`src/rtl/array_index_feeder.sv`:
```
// Byte FIFO feeding the byte-array stage with (value, index) pairs over valid/ready.
// The index counts accepted output transfers and wraps from IDX_MAX back to 0.
module array_index_feeder #(
    parameter int DEPTH   = 8,
    parameter int IDX_MAX = 7
) (
    input  logic               clk,
    input  logic               rst,
    input  logic               flush,
    input  logic               in_valid,
    output logic               in_ready,
    input  logic [7:0]         in_data,
    output logic               out_valid,
    input  logic               out_ready,
    output logic [7:0]         out_array_val,
    output logic signed [31:0] out_index,
    output logic [4:0]         count
);

    localparam int                 PTR_W     = $clog2(DEPTH);
    localparam logic [4:0]         DEPTH_C   = 5'(DEPTH);
    localparam logic signed [31:0] IDX_MAX_C = 32'(IDX_MAX);

    logic [7:0]         mem [DEPTH];
    logic [PTR_W-1:0]   wr_ptr_q, wr_ptr_d;
    logic [PTR_W-1:0]   rd_ptr_q, rd_ptr_d;
    logic [4:0]         count_q, count_d;
    logic signed [31:0] index_q, index_d;
    logic               push, pop;

    function automatic logic signed [31:0] next_index(input logic signed [31:0] idx);
        return (idx == IDX_MAX_C) ? 32'sd0 : idx + 32'sd1;
    endfunction

    assign in_ready      = (count_q != DEPTH_C);
    assign out_valid     = (count_q != 5'd0);
    assign out_array_val = out_valid ? mem[rd_ptr_q] : 8'h00;
    assign out_index     = index_q;
    assign count         = count_q;

    assign push = in_valid & in_ready;
    assign pop  = out_valid & out_ready;

    always_comb begin
        wr_ptr_d = wr_ptr_q;
        rd_ptr_d = rd_ptr_q;
        count_d  = count_q;
        index_d  = index_q;
        if (flush) begin
            // flush discards everything, including any transfer offered this cycle
            wr_ptr_d = '0;
            rd_ptr_d = '0;
            count_d  = 5'd0;
            index_d  = 32'sd0;
        end else begin
            if (push) begin
                wr_ptr_d = wr_ptr_q + 1'b1;
            end
            if (pop) begin
                rd_ptr_d = rd_ptr_q + 1'b1;
                index_d  = next_index(index_q);
            end
            case ({push, pop})
                2'b10:   count_d = count_q + 5'd1;
                2'b01:   count_d = count_q - 5'd1;
                default: count_d = count_q;
            endcase
        end
    end

    always_ff @(posedge clk) begin
        if (rst) begin
            wr_ptr_q <= '0;
            rd_ptr_q <= '0;
            count_q  <= 5'd0;
            index_q  <= 32'sd0;
        end else begin
            wr_ptr_q <= wr_ptr_d;
            rd_ptr_q <= rd_ptr_d;
            count_q  <= count_d;
            index_q  <= index_d;
        end
    end

    // storage is not reset; only the write enable is gated by rst/flush
    always_ff @(posedge clk) begin
        if (push && !flush && !rst) begin
            mem[wr_ptr_q] <= in_data;
        end
    end

endmodule

```
`config.mk`:
```
export PLATFORM = asap7
export DESIGN_NAME = array_index_feeder
export DESIGN_NICKNAME = d
export VERILOG_FILES = /design/src/rtl/array_index_feeder.sv
export SDC_FILE = /design/constraint.sdc
export NUM_CORES = 1
export LEC_CHECK = 0
export CAP_MARGIN = 20
export CORE_MARGIN = 2.5
export CORE_UTILIZATION = 63
export CORNER = WC
export DETAILED_ROUTE_END_ITERATION = 12
export DONT_BUFFER_PORTS = 1
export GPL_TIMING_DRIVEN = 0
export PLACE_DENSITY = 0.81
export SYNTH_ARGS = -nofsm -noshare
export SYNTH_HDL_FRONTEND = slang
export SYNTH_SLANG_ARGS = --single-unit
```
`constraint.sdc`:
```
# times in ps, capacitances in fF
create_clock -name clk -period 620 [get_ports clk]
set_input_delay 124 -clock clk [delete_from_list [all_inputs] [get_ports clk]]
set_output_delay 124 -clock clk [all_outputs]
set_load 3 [all_outputs]
```
==> metrics.log, run 1 <==
[metrics] area taken by multi-input logic gates: 37.8 µm²
[metrics] violation count after the first detailed-routing iteration: 184
[metrics] initial core utilization: 64.9%
[metrics] max-slew violation total from the final report: 0
[metrics] crit path capture type: primary output
[metrics] Tightest Pin Transition: 161 ps
[metrics] max cap viols: 0
[metrics] global-route wire length before repair: 2420 µm
[metrics] Residual DRC: 0
[metrics] final weighted congestion in routability-driven placement: 0.566
[metrics] peak per-stage delay on the critical path: 116 ps
[metrics] crit path cell chain: INVx1 -> BUFx2 -> OA211x2 -> OR3x1 -> AND3x1
[metrics] x dimension of the die: 16.0 µm
[metrics] cell at the root of the clock tree: BUFx4
[metrics] number of antenna diodes: 0
[metrics] register share of total power: 54.7%
[metrics] number of warnings reported in the yosys synthesis log: 1
[metrics] pwr/cell area: 4230 mW/mm²
[metrics] switching share of power: 24.6%
[metrics] number of unique standard cell types used by synthesis: 29
[metrics] Final Routed Wirelength: 1530 µm
[metrics] via count: 5259
[metrics] mean cell area of the mapped netlist: 0.124 µm²
[metrics] top_reg_cell synth: DFFHQNx1
[metrics] sequential share of the synthesized area: 41.7%
[metrics] estimated wirelength of the detail-placed design: 1150 µm
[metrics] die height: 16.0 µm
[metrics] CTS Buf Count: 9
[metrics] vias in the first global route: 4927
[metrics] combinational share of power: 15.5%
[metrics] Arrival @ worst endpoint: 475 ps
[metrics] RSZ-0062 raised after global routing: false
[metrics] Final min period: 599 ps
[metrics] post-synth top area cell: DFFHQNx1
[metrics] total overflow reported by the global router: 0
[metrics] Syn Nets: 635
[metrics] dominant cell by count in the synthesized netlist: DFFHQNx1
[metrics] total area of sequential cells: 32.1 µm²
[metrics] number of input and output port buffers inserted: 0
[metrics] source-to-sink clock delay at the later pin of the worst-skew pair: 98 ps
[metrics] number of storage elements in the synthesis netlist: 110
[metrics] clock-pin slew on the worst setup and hold paths: 46 ps
[metrics] leak pwr: 1.04 µW
[metrics] first drt pass iteration count: 4
[metrics] cell types occupying the most area after synthesis: DFFHQNx1, NOR2x1, AO21x1, NAND2x1, OA211x2
[metrics] post-synthesis instance area: 76.9 µm²
[metrics] Slowest-stage cell, CP: DFFHQNx1
[metrics] Filler cells: 632
[metrics] area growth from synthesis to layout: 5.96%
[metrics] clock skew: 7.17 ps
[metrics] # setup viols final: 0
[metrics] via density per instance: 7.34
[metrics] average routed wire per standard cell: 2.13 µm
[metrics] NetSw: 84.9 µW
[metrics] antenna viol nets, final: 0
[metrics] Buf/Inv on CP: 2
[metrics] number of placement rows: 40
[metrics] final count of hold timing violations: 0
[metrics] CP required: 496 ps
[metrics] Slew Limit Headroom: 49.6%
[metrics] Max IR drop VDD: 2890 µV
[metrics] Core Region: 118 µm²
[metrics] share of power burned in the clock network: 29.8%
[metrics] outcome: finished clean
[metrics] GR Util All Layers: 7.17%
[metrics] largest net degree at the start of global routing: 17
[metrics] startpoint of the lowest-slack register-to-register path: count[3]
[metrics] top cells by instance count after synthesis: DFFHQNx1, INVx1, NOR2x1
[metrics] net total in the final layout: 647
[metrics] internal cell power: 259 µW
[metrics] htree depth: 3
[metrics] synthesized instance count: 620
[metrics] final cycle utilization of the critical path: 96.7%
[metrics] number of placed I/O pins: 60
[metrics] final non-filler cell total: 716
[metrics] cell family with the largest share of critical-path delay: flip-flops
[metrics] critical path peak fanout: 10
[metrics] layout cell share with drive strength beyond 1: 22.8%
[metrics] Clock Tree Buf Depth: 2
[metrics] instance count after placement with tap cells included: 700
[metrics] type of element launching the critical path: register
[metrics] share of the core filled with cells in the final layout: 68.8%
[metrics] setup total negative slack: 0 ps
[metrics] fraction of post-synthesis cell area in the top cell type by area: 41.7%
[metrics] clock sink count: 110
[metrics] hold wc startpoint: in_data[5]
[metrics] path class of the lowest-slack min-delay path: in2reg
[metrics] clock tree from TritonCTS: done
[metrics] async set-or-reset flop fraction in the synthesized netlist: 0%
[metrics] achievable frequency: 1670 MHz
[metrics] Worst Setup Path Type: reg2out
[metrics] die area: 257 µm²
## metrics by stage
stage / area (µm²) / hold WS [ps] / setup slack (ps) / total power (µW)
finish: 81.4 / 25.8 / 20.7 / 345
global placement: 79.2 / 101 / 47.9 / 248
global route: 81.4 / 17.0 / 1.38 / 353
CTS: 81.3 / 23.9 / 11.0 / 345
floorplan: 76.9 / 98.2 / 73.5 / 243
detailed placement: 79.2 / 100 / 40.7 / 249
## cell type report
cell class                 instances  area share, %
buffer                            42           4.24
clock buffer                      14           2.52
clock inverter                     1         0.0895
inverter                          82           4.40
multi-input combinational        386           46.4
sequential                       110           39.4
tap                               80           2.86
timing repair buffer               1         0.0895
## worst paths after layout
check | end | slack (ps) | depth (start not counted)
setup / recovery | out_array_val[0] | 21 | 5
hold / removal | mem[5][5] | 26 | 1
setup reg to reg | count[3] | 34 | 11
hold reg to reg | out_index[1] | 101 | 2
## cells by family (layout without fill, tap and decap cells)
| family | after synthesis | after routing | synth area share [%] |
|---|---|---|---|
| xor+xnor | 14 | 14 | 2.92 |
| fa+ha+maj | 2 | 2 | 0.531 |
| compound gates | 127 | 127 | 17.0 |
| buf+inv | 124 | 140 | 9.10 |
| flops | 110 | 110 | 41.7 |
| simple gates | 243 | 243 | 28.7 |
## layout by cell type (no fill, tap or decap), types with 2 or more instances in the layout
master	instances
AND5x1	7
OR2x2	9
OR5x1	3
NAND2x1	51
BUFx2	38
OR4x2	2
NOR2x1	59
BUFx6f	2
BUFx3	4
OA21x2	8
XNOR2x2	12
INVx1	82
XOR2x2	2
OAI21x1	19
AOI21x1	4
OA211x2	36
DFFHQNx1	110
OR4x1	12
FAx1	2
AND2x2	16
AND4x1	12
BUFx24	2
AO21x1	58
OR3x1	39
BUFx4	9
AND3x1	31
## power groups by stage
| stage | Combinational [µW] | Clock, µW | Sequential (µW) |
|---|---|---|---|
| 2_1_floorplan | 48.2 | 0 | 195 |
| 3_3_place_gp | 52.7 | 0 | 196 |
| 3_5_place_dp | 53.3 | 0 | 196 |
| 4_1_cts | 53.6 | 103 | 189 |
| 5_1_grt | 56.6 | 108 | 189 |
| 6_report | 53.6 | 103 | 189 |
## state kept, by name (all words and copies together), names as in the netlist, named ones only
signal,count
mem,64
out_index,32
count,5
rd_ptr_q,3
wr_ptr_q,3
## per-layer routing
metal / routed length (µm) / global-route usage [%]
M2: 530 / 14.4
M3: 738 / 14.4
M4: 197 / 3.60
M5: 62 / 2.55
M6: 0 / 0
M7: 0 / 0
## what timing repair did
item	in CTS	in global routing
hold buffers	0	0
gates resized for setup	0	3
setup endpoints to repair	0	8
setup buffers	0	1
No activity file was read; power rests on OpenSTA's default activity.
==> run 2: changes to the inputs <==
- CORE_UTILIZATION: 63 -> 50
- PLACE_DENSITY: 0.81 -> 0.68
- clock period: 620 -> 705 ps (I/O delays scaled with it)
==> run 2 against run 1 <==
Compared with the run above:
- register-to-register slack gained 85 ps
- clock skew shrank 0.83 ps
- flip-flop and latch count is the same
- largest cell class unchanged
- largest power group unchanged
==> metrics.log, run 2 (synthesized netlist as in run 1, its figures left out) <==
[metrics] cell family with the largest share of critical-path delay: buffers and inverters (was flip-flops)
[metrics] die height: 17.4 µm (was 16.0 µm)
[metrics] critical path peak fanout: 10 (unchanged)
[metrics] vias in the first global route: 4777 (was 4927)
[metrics] count of hold buffers inserted by post-cts repair: 0 (unchanged)
[metrics] layout cell share with drive strength beyond 1: 22.7% (was 22.8%)
[metrics] max reg flops: 64 (unchanged)
[metrics] setup total negative slack: 0 ps (unchanged)
[metrics] violation count after the first detailed-routing iteration: 127 (was 184)
[metrics] path class of the lowest-slack min-delay path: in2reg (unchanged)
[metrics] Slowest-stage cell, CP: DFFHQNx1 (unchanged)
[metrics] GR Util All Layers: 6.25% (was 7.17%)
[metrics] logic depth of the worst path, buffers included: 6 (was 5)
[metrics] RSZ-0062 raised after global routing: false (unchanged)
[metrics] share of the core filled with cells in the final layout: 54.5% (was 68.8%)
[metrics] number of placement rows: 45 (was 40)
[metrics] Clock Tree Buf Depth: 2 (unchanged)
[metrics] average routed wire per standard cell: 2.18 µm (was 2.13 µm)
[metrics] htree depth: 3 (unchanged)
[metrics] most common cell after layout, fill and taps aside: DFFHQNx1 (unchanged)
[metrics] first drt pass iteration count: 3 (was 4)
[metrics] register ranked first by flip-flop count: mem (unchanged)
[metrics] cell depth of the worst flop-to-flop path: 11 (unchanged)
[metrics] crit path cell chain: BUFx2 -> BUFx2 -> NAND2x1 -> OA211x2 -> OR3x1 -> AND3x1 (was INVx1 -> BUFx2 -> OA211x2 -> OR3x1 -> AND3x1)
[metrics] Filler cells: 771 (was 632)
[metrics] Tightest Pin Transition: 160 ps (was 161 ps)
[metrics] Final Routed Wirelength: 1580 µm (was 1530 µm)
[metrics] largest net degree at the start of global routing: 17 (unchanged)
[metrics] Residual DRC: 0 (unchanged)
[metrics] achievable frequency: 1590 MHz
[metrics] total setup buffers inserted after CTS: 0 (unchanged)
[metrics] pwr/cell area: 3680 mW/mm² (was 4230 mW/mm²)
[metrics] outcome: finished clean (unchanged)
[metrics] max cap viols: 0 (unchanged)
[metrics] most repeated library cell on the critical path: BUFx2
[metrics] clock sink count: 110 (unchanged)
[metrics] Max IR drop VDD: 1280 µV (was 2890 µV)
[metrics] M2 Usage GRT: 12.3% (was 14.4%)
[metrics] clock skew: 6.34 ps (was 7.17 ps)
[metrics] Arrival @ worst endpoint: 488 ps (was 475 ps)
[metrics] number of input and output port buffers inserted: 0 (unchanged)
[metrics] die area: 303 µm² (was 257 µm²)
[metrics] area growth from synthesis to layout: 6.05% (was 5.96%)
[metrics] clock tree from TritonCTS: done (unchanged)
[metrics] Final min period: 629 ps
[metrics] leak pwr: 1.03 µW (was 1.04 µW)
[metrics] number of instances resized during post-cts repair: 0 (unchanged)
[metrics] # setup viols final: 0 (unchanged)
[metrics] worst-case hold slack: 44.6 ps (was 25.8 ps)
[metrics] via density per instance: 7.13 (was 7.34)
[metrics] source-to-sink clock delay at the later pin of the worst-skew pair: 98 ps (about the same)
[metrics] antenna viol nets, final: 0 (unchanged)
[metrics] M4 Use GR: 3.67% (was 3.60%)
[metrics] number of antenna diodes: 0 (unchanged)
[metrics] max-slew violation total from the final report: 0 (unchanged)
[metrics] estimated wirelength of the detail-placed design: 1190 µm (was 1150 µm)
[metrics] global-route wire length before repair: 2410 µm (was 2420 µm)
[metrics] peak per-stage delay on the critical path: 82 ps (was 116 ps)
[metrics] Worst Hold Path Cells: 1 (unchanged)
[metrics] M3 layer usage reported by global route: 12.6% (was 14.4%)
[metrics] net total in the final layout: 646 (was 647)
[metrics] crit path capture type: primary output (unchanged)
[metrics] Slew Limit Headroom: 49.9% (was 49.6%)
[metrics] total overflow reported by the global router: 0 (unchanged)
[metrics] x dimension of the die: 17.4 µm (was 16.0 µm)
[metrics] type of element launching the critical path: register (unchanged)
[metrics] final cycle utilization of the critical path: 89.3%
[metrics] via count: 5172 (was 5259)
[metrics] initial core utilization: 51.4% (was 64.9%)
[metrics] Buf/Inv on CP: 2 (unchanged)
[metrics] number of placed I/O pins: 60 (unchanged)
[metrics] final count of hold timing violations: 0 (unchanged)
[metrics] most used cells in the layout excluding fill and tap cells: DFFHQNx1, INVx1, NOR2x1 (unchanged)
[metrics] CTS Buf Count: 9 (unchanged)
[metrics] CP required: 564 ps (was 496 ps)
[metrics] final weighted congestion in routability-driven placement: 0.570 (was 0.566)
[metrics] clock-pin slew on the worst setup and hold paths: 46 ps (about the same)
[metrics] Worst Setup Path Type: reg2out (unchanged)
[metrics] Core Region: 150 µm² (was 118 µm²)
[metrics] cell at the root of the clock tree: BUFx4 (unchanged)
[metrics] most used routing layer in global routing: M3 (was M2)
-- run 2: power by group --
part           total (µW)  switching [µW]  internal (µW)
clock                87.4            45.3           42.0
sequential            166            6.80            159
combinational        47.0            22.3           23.9
-- run 2: routing by layer --
metal | wire [µm] | share of wire [%] | up-vias
M1 | - | - | 2076
M2 | 569 | 36 | 2799
M3 | 767 | 48 | 251
M4 | 188 | 12 | 44
M5 | 57 | 3.6 | 2
M6 | 0 | 0 | 0
M7 | 0 | 0 | -
-- run 2: final cells by class --
class | count | area, µm² | area share (%)
plain buffers | 42 | 3.41 | 4.19
clock buffers | 14 | 1.95 | 2.40
clock inverters | 1 | 0.0729 | 0.0894
inverters | 82 | 3.59 | 4.40
multi-input cells | 386 | 37.8 | 46.4
flip-flops and latches | 110 | 32.1 | 39.3
well taps | 90 | 2.62 | 3.22
-- run 2: worst register-to-register path, stage delays in order (launching register included) --
cell and delay (ps):
DFFHQNx1 107, AND5x1 78, OR2x2 35, BUFx2 48, NOR2x1 47, FAx1 50, INVx1 36, FAx1 45
INVx1 22, AND3x1 31, OR3x1 49, AOI21x1 19
-- run 2: path summary, 6_finish.rpt --
| kind | startpoint | end | slack (ps) |
|---|---|---|---|
| min reg2reg | mem[4][1] | mem[4][1] | 101 |
| max reg2reg | count[2] | count[3] | 118 |
| max | register | out_array_val[2] | 76 |
| min | in_data[3] | mem[2][3] | 45 |
-- run 2: per-stage QoR --
stage / power, µW / setup WS [ps] / cells / instance area, µm²
after floorplan: 214 / 159 / 620 / 76.9
after global placement: 219 / 128 / 710 / 79.5
after detailed placement: 219 / 125 / 710 / 79.5
after CTS: 301 / 73.9 / 725 / 81.5
after global routing: 307 / 55.6 / 725 / 81.5
final: 300 / 75.6 / 725 / 81.5
==> run 3: changes to the inputs <==
- ABC_CLOCK_PERIOD_IN_PS: not set -> 705
- CORE_UTILIZATION: 50 -> 65
- PLACE_DENSITY: 0.68 -> 0.84
==> run 3 against run 2 <==
Compared with the run above:
- final cell count is 1.5% lower
- combinational power is 1% higher
- setup slack better by 0.83 ps
- flip-flop and latch count stayed put
- global-route usage is 1.1 points higher
- via count is 1.9% higher
- first-iteration DRC count is 34% higher
- critical path depth stayed put
- total power is 0.74% higher
- clock power is 2% higher
- clock-buffer cell count is 3 lower
- clock skew is 2.4 ps higher
- largest power group unchanged
==> metrics.log, run 3 (synthesized netlist as in run 1, its figures left out) <==
[metrics] htree depth: 3 (unchanged)
[metrics] wire length on M2: 526 µm (was 569 µm)
[metrics] Clock Tree Buf Depth: 2 (unchanged)
[metrics] clock tree from TritonCTS: done (unchanged)
[metrics] register share of total power: 54.8% (was 55.3%)
[metrics] path class of the lowest-slack min-delay path: in2reg (unchanged)
[metrics] Routed M3 length: 724 µm (was 767 µm)
[metrics] max reg flops: 64 (unchanged)
[metrics] achievable frequency: 1590 MHz (about the same)
[metrics] number of placement rows: 39 (was 45)
[metrics] final count of hold timing violations: 0 (unchanged)
[metrics] number of antenna diodes: 0 (unchanged)
[metrics] max cap viols: 0 (unchanged)
[metrics] area growth from synthesis to layout: 6.26% (was 6.05%)
[metrics] cell at the root of the clock tree: BUFx4 (unchanged)
[metrics] share of power burned in the clock network: 29.5% (was 29.1%)
[metrics] most common cell after layout, fill and taps aside: DFFHQNx1 (unchanged)
[metrics] Slew Limit Headroom: 49.7% (was 49.9%)
[metrics] number of instances resized during post-cts repair: 0 (unchanged)
[metrics] clock-pin slew on the worst setup and hold paths: 51 ps (was 46 ps)
[metrics] net total in the final layout: 646 (unchanged)
[metrics] register ranked first by flip-flop count: mem (unchanged)
[metrics] die area: 252 µm² (was 303 µm²)
[metrics] RSZ-0062 raised after global routing: false (unchanged)
[metrics] Worst Setup Path Type: reg2out (unchanged)
[metrics] switching share of power: 26.6% (was 24.8%)
[metrics] via density per instance: 7.38 (was 7.13)
[metrics] most used cells in the layout excluding fill and tap cells: DFFHQNx1, INVx1, NOR2x1 (unchanged)
[metrics] total setup buffers inserted after CTS: 0 (unchanged)
[metrics] vias in the first global route: 4873 (was 4777)
[metrics] Max IR drop VDD: 3430 µV (was 1280 µV)
[metrics] CP required: 564 ps (about the same)
[metrics] via count: 5272 (was 5172)
[metrics] CTS Buf Count: 9 (unchanged)
[metrics] type of element launching the critical path: register (unchanged)
[metrics] Final Power: 302 µW (was 300 µW)
[metrics] die height: 15.9 µm (was 17.4 µm)
[metrics] antenna viol nets, final: 0 (unchanged)
[metrics] final cycle utilization of the critical path: 89.2% (was 89.3%)
[metrics] clock skew: 8.73 ps (was 6.34 ps)
[metrics] average routed wire per standard cell: 2.12 µm (was 2.18 µm)
[metrics] # setup viols final: 0 (unchanged)
[metrics] Arrival @ worst endpoint: 488 ps (about the same)
[metrics] violation count after the first detailed-routing iteration: 170 (was 127)
[metrics] detailed-routed wire length on M4: 203 µm (was 188 µm)
[metrics] crit path capture type: primary output (unchanged)
[metrics] pwr/cell area: 3700 mW/mm² (was 3680 mW/mm²)
[metrics] x dimension of the die: 15.9 µm (was 17.4 µm)
[metrics] combinational share of power: 15.7% (was 15.6%)
[metrics] global-route wire length before repair: 2380 µm (was 2410 µm)
[metrics] Final Routed Wirelength: 1520 µm (was 1580 µm)
[metrics] Filler cells: 581 (was 771)
[metrics] Core Region: 114 µm² (was 150 µm²)
[metrics] Tightest Pin Transition: 161 ps (was 160 ps)
[metrics] GR Util All Layers: 7.31% (was 6.25%)
[metrics] max-slew violation total from the final report: 0 (unchanged)
[metrics] Residual DRC: 0 (unchanged)
[metrics] source-to-sink clock delay at the later pin of the worst-skew pair: 102 ps (was 98 ps)
[metrics] outcome: finished clean (unchanged)
[metrics] leak pwr: 1.04 µW (was 1.03 µW)
[metrics] count of hold buffers inserted by post-cts repair: 0 (unchanged)
[metrics] estimated wirelength of the detail-placed design: 1160 µm (was 1190 µm)
[metrics] clock sink count: 110 (unchanged)
[metrics] initial core utilization: 67.6% (was 51.4%)
[metrics] first drt pass iteration count: 3 (unchanged)
[metrics] layout cell share with drive strength beyond 1: 22.8% (was 22.7%)
[metrics] final weighted congestion in routability-driven placement: 0.573 (was 0.570)
[metrics] internal cell power: 221 µW (was 225 µW)
[metrics] largest net degree at the start of global routing: 20 (was 17)
[metrics] setup total negative slack: 0 ps (unchanged)
[metrics] number of placed I/O pins: 60 (unchanged)
[metrics] critical path peak fanout: 10 (unchanged)
[metrics] number of input and output port buffers inserted: 0 (unchanged)
[metrics] Final min period: 629 ps (about the same)
[metrics] NetSw: 80.5 µW (was 74.5 µW)
[metrics] total overflow reported by the global router: 0 (unchanged)
[metrics] top routing layer used: M5
-- run 3: cell count changes in the layout (fill, tap and decap cells not counted), sizes merged --
cell	before	now
BUF	56	53
INV	83	85
CKINVDC	0	2
-- run 3: final timing paths --
kind	from	endpoint	slack, ps	cells after the start
min	in_data[3]	mem[6][3]	40	1
max reg2reg	count[2]	count[3]	120	11
min reg2reg	rd_ptr_q[1]	register	97	2
max	register	out_array_val[7]	76	6
-- run 3: through the flow --
step	util (%)	std cells	worst slack (ps)	hold WS (ps)	area, µm²
6_report	71.8	714	76.5	39.9	81.7
3_5_place_dp	69.6	698	127	101	79.1
3_3_place_gp	69.6	698	131	101	79.1
5_1_grt	71.8	714	55.5	31.7	81.7
2_1_floorplan	-	620	159	98.2	76.9
4_1_cts	71.8	714	74.4	37.9	81.7
-- run 3: worst max-delay path, stage by stage, from the launching register on --
cell and delay (ps):
DFFHQNx1 82, BUFx2 52, BUFx2 73, NAND2x1 20
OA211x2 62, OR3x1 49, AND3x1 43
-- run 3: layout make-up --
class | instances | area (µm²) | area share [%]
sequential | 110 | 32.1 | 39.3
buffer | 42 | 3.41 | 4.18
inverter | 82 | 3.59 | 4.39
tap | 78 | 2.27 | 2.78
clock inverter | 5 | 0.977 | 1.20
clock buffer | 11 | 1.56 | 1.91
multi-input combinational | 386 | 37.8 | 46.3
-- run 3: per-layer routing --
metal	global-route usage, %	up-vias
M1	-	2078
M2	15.5	2810
M3	14.5	329
M4	3.55	55
M5	2.13	0
M6	0	0
M7	0	-
-- run 3: power by group through the flow --
stage | Sequential (µW) | Combinational [µW] | Clock (µW)
global route | 166 | 50.2 | 94.1
finish | 166 | 47.6 | 89.1
CTS | 166 | 47.7 | 89.6
global placement | 172 | 46.8 | 0
floorplan | 172 | 42.5 | 0
detailed placement | 172 | 47.5 | 0
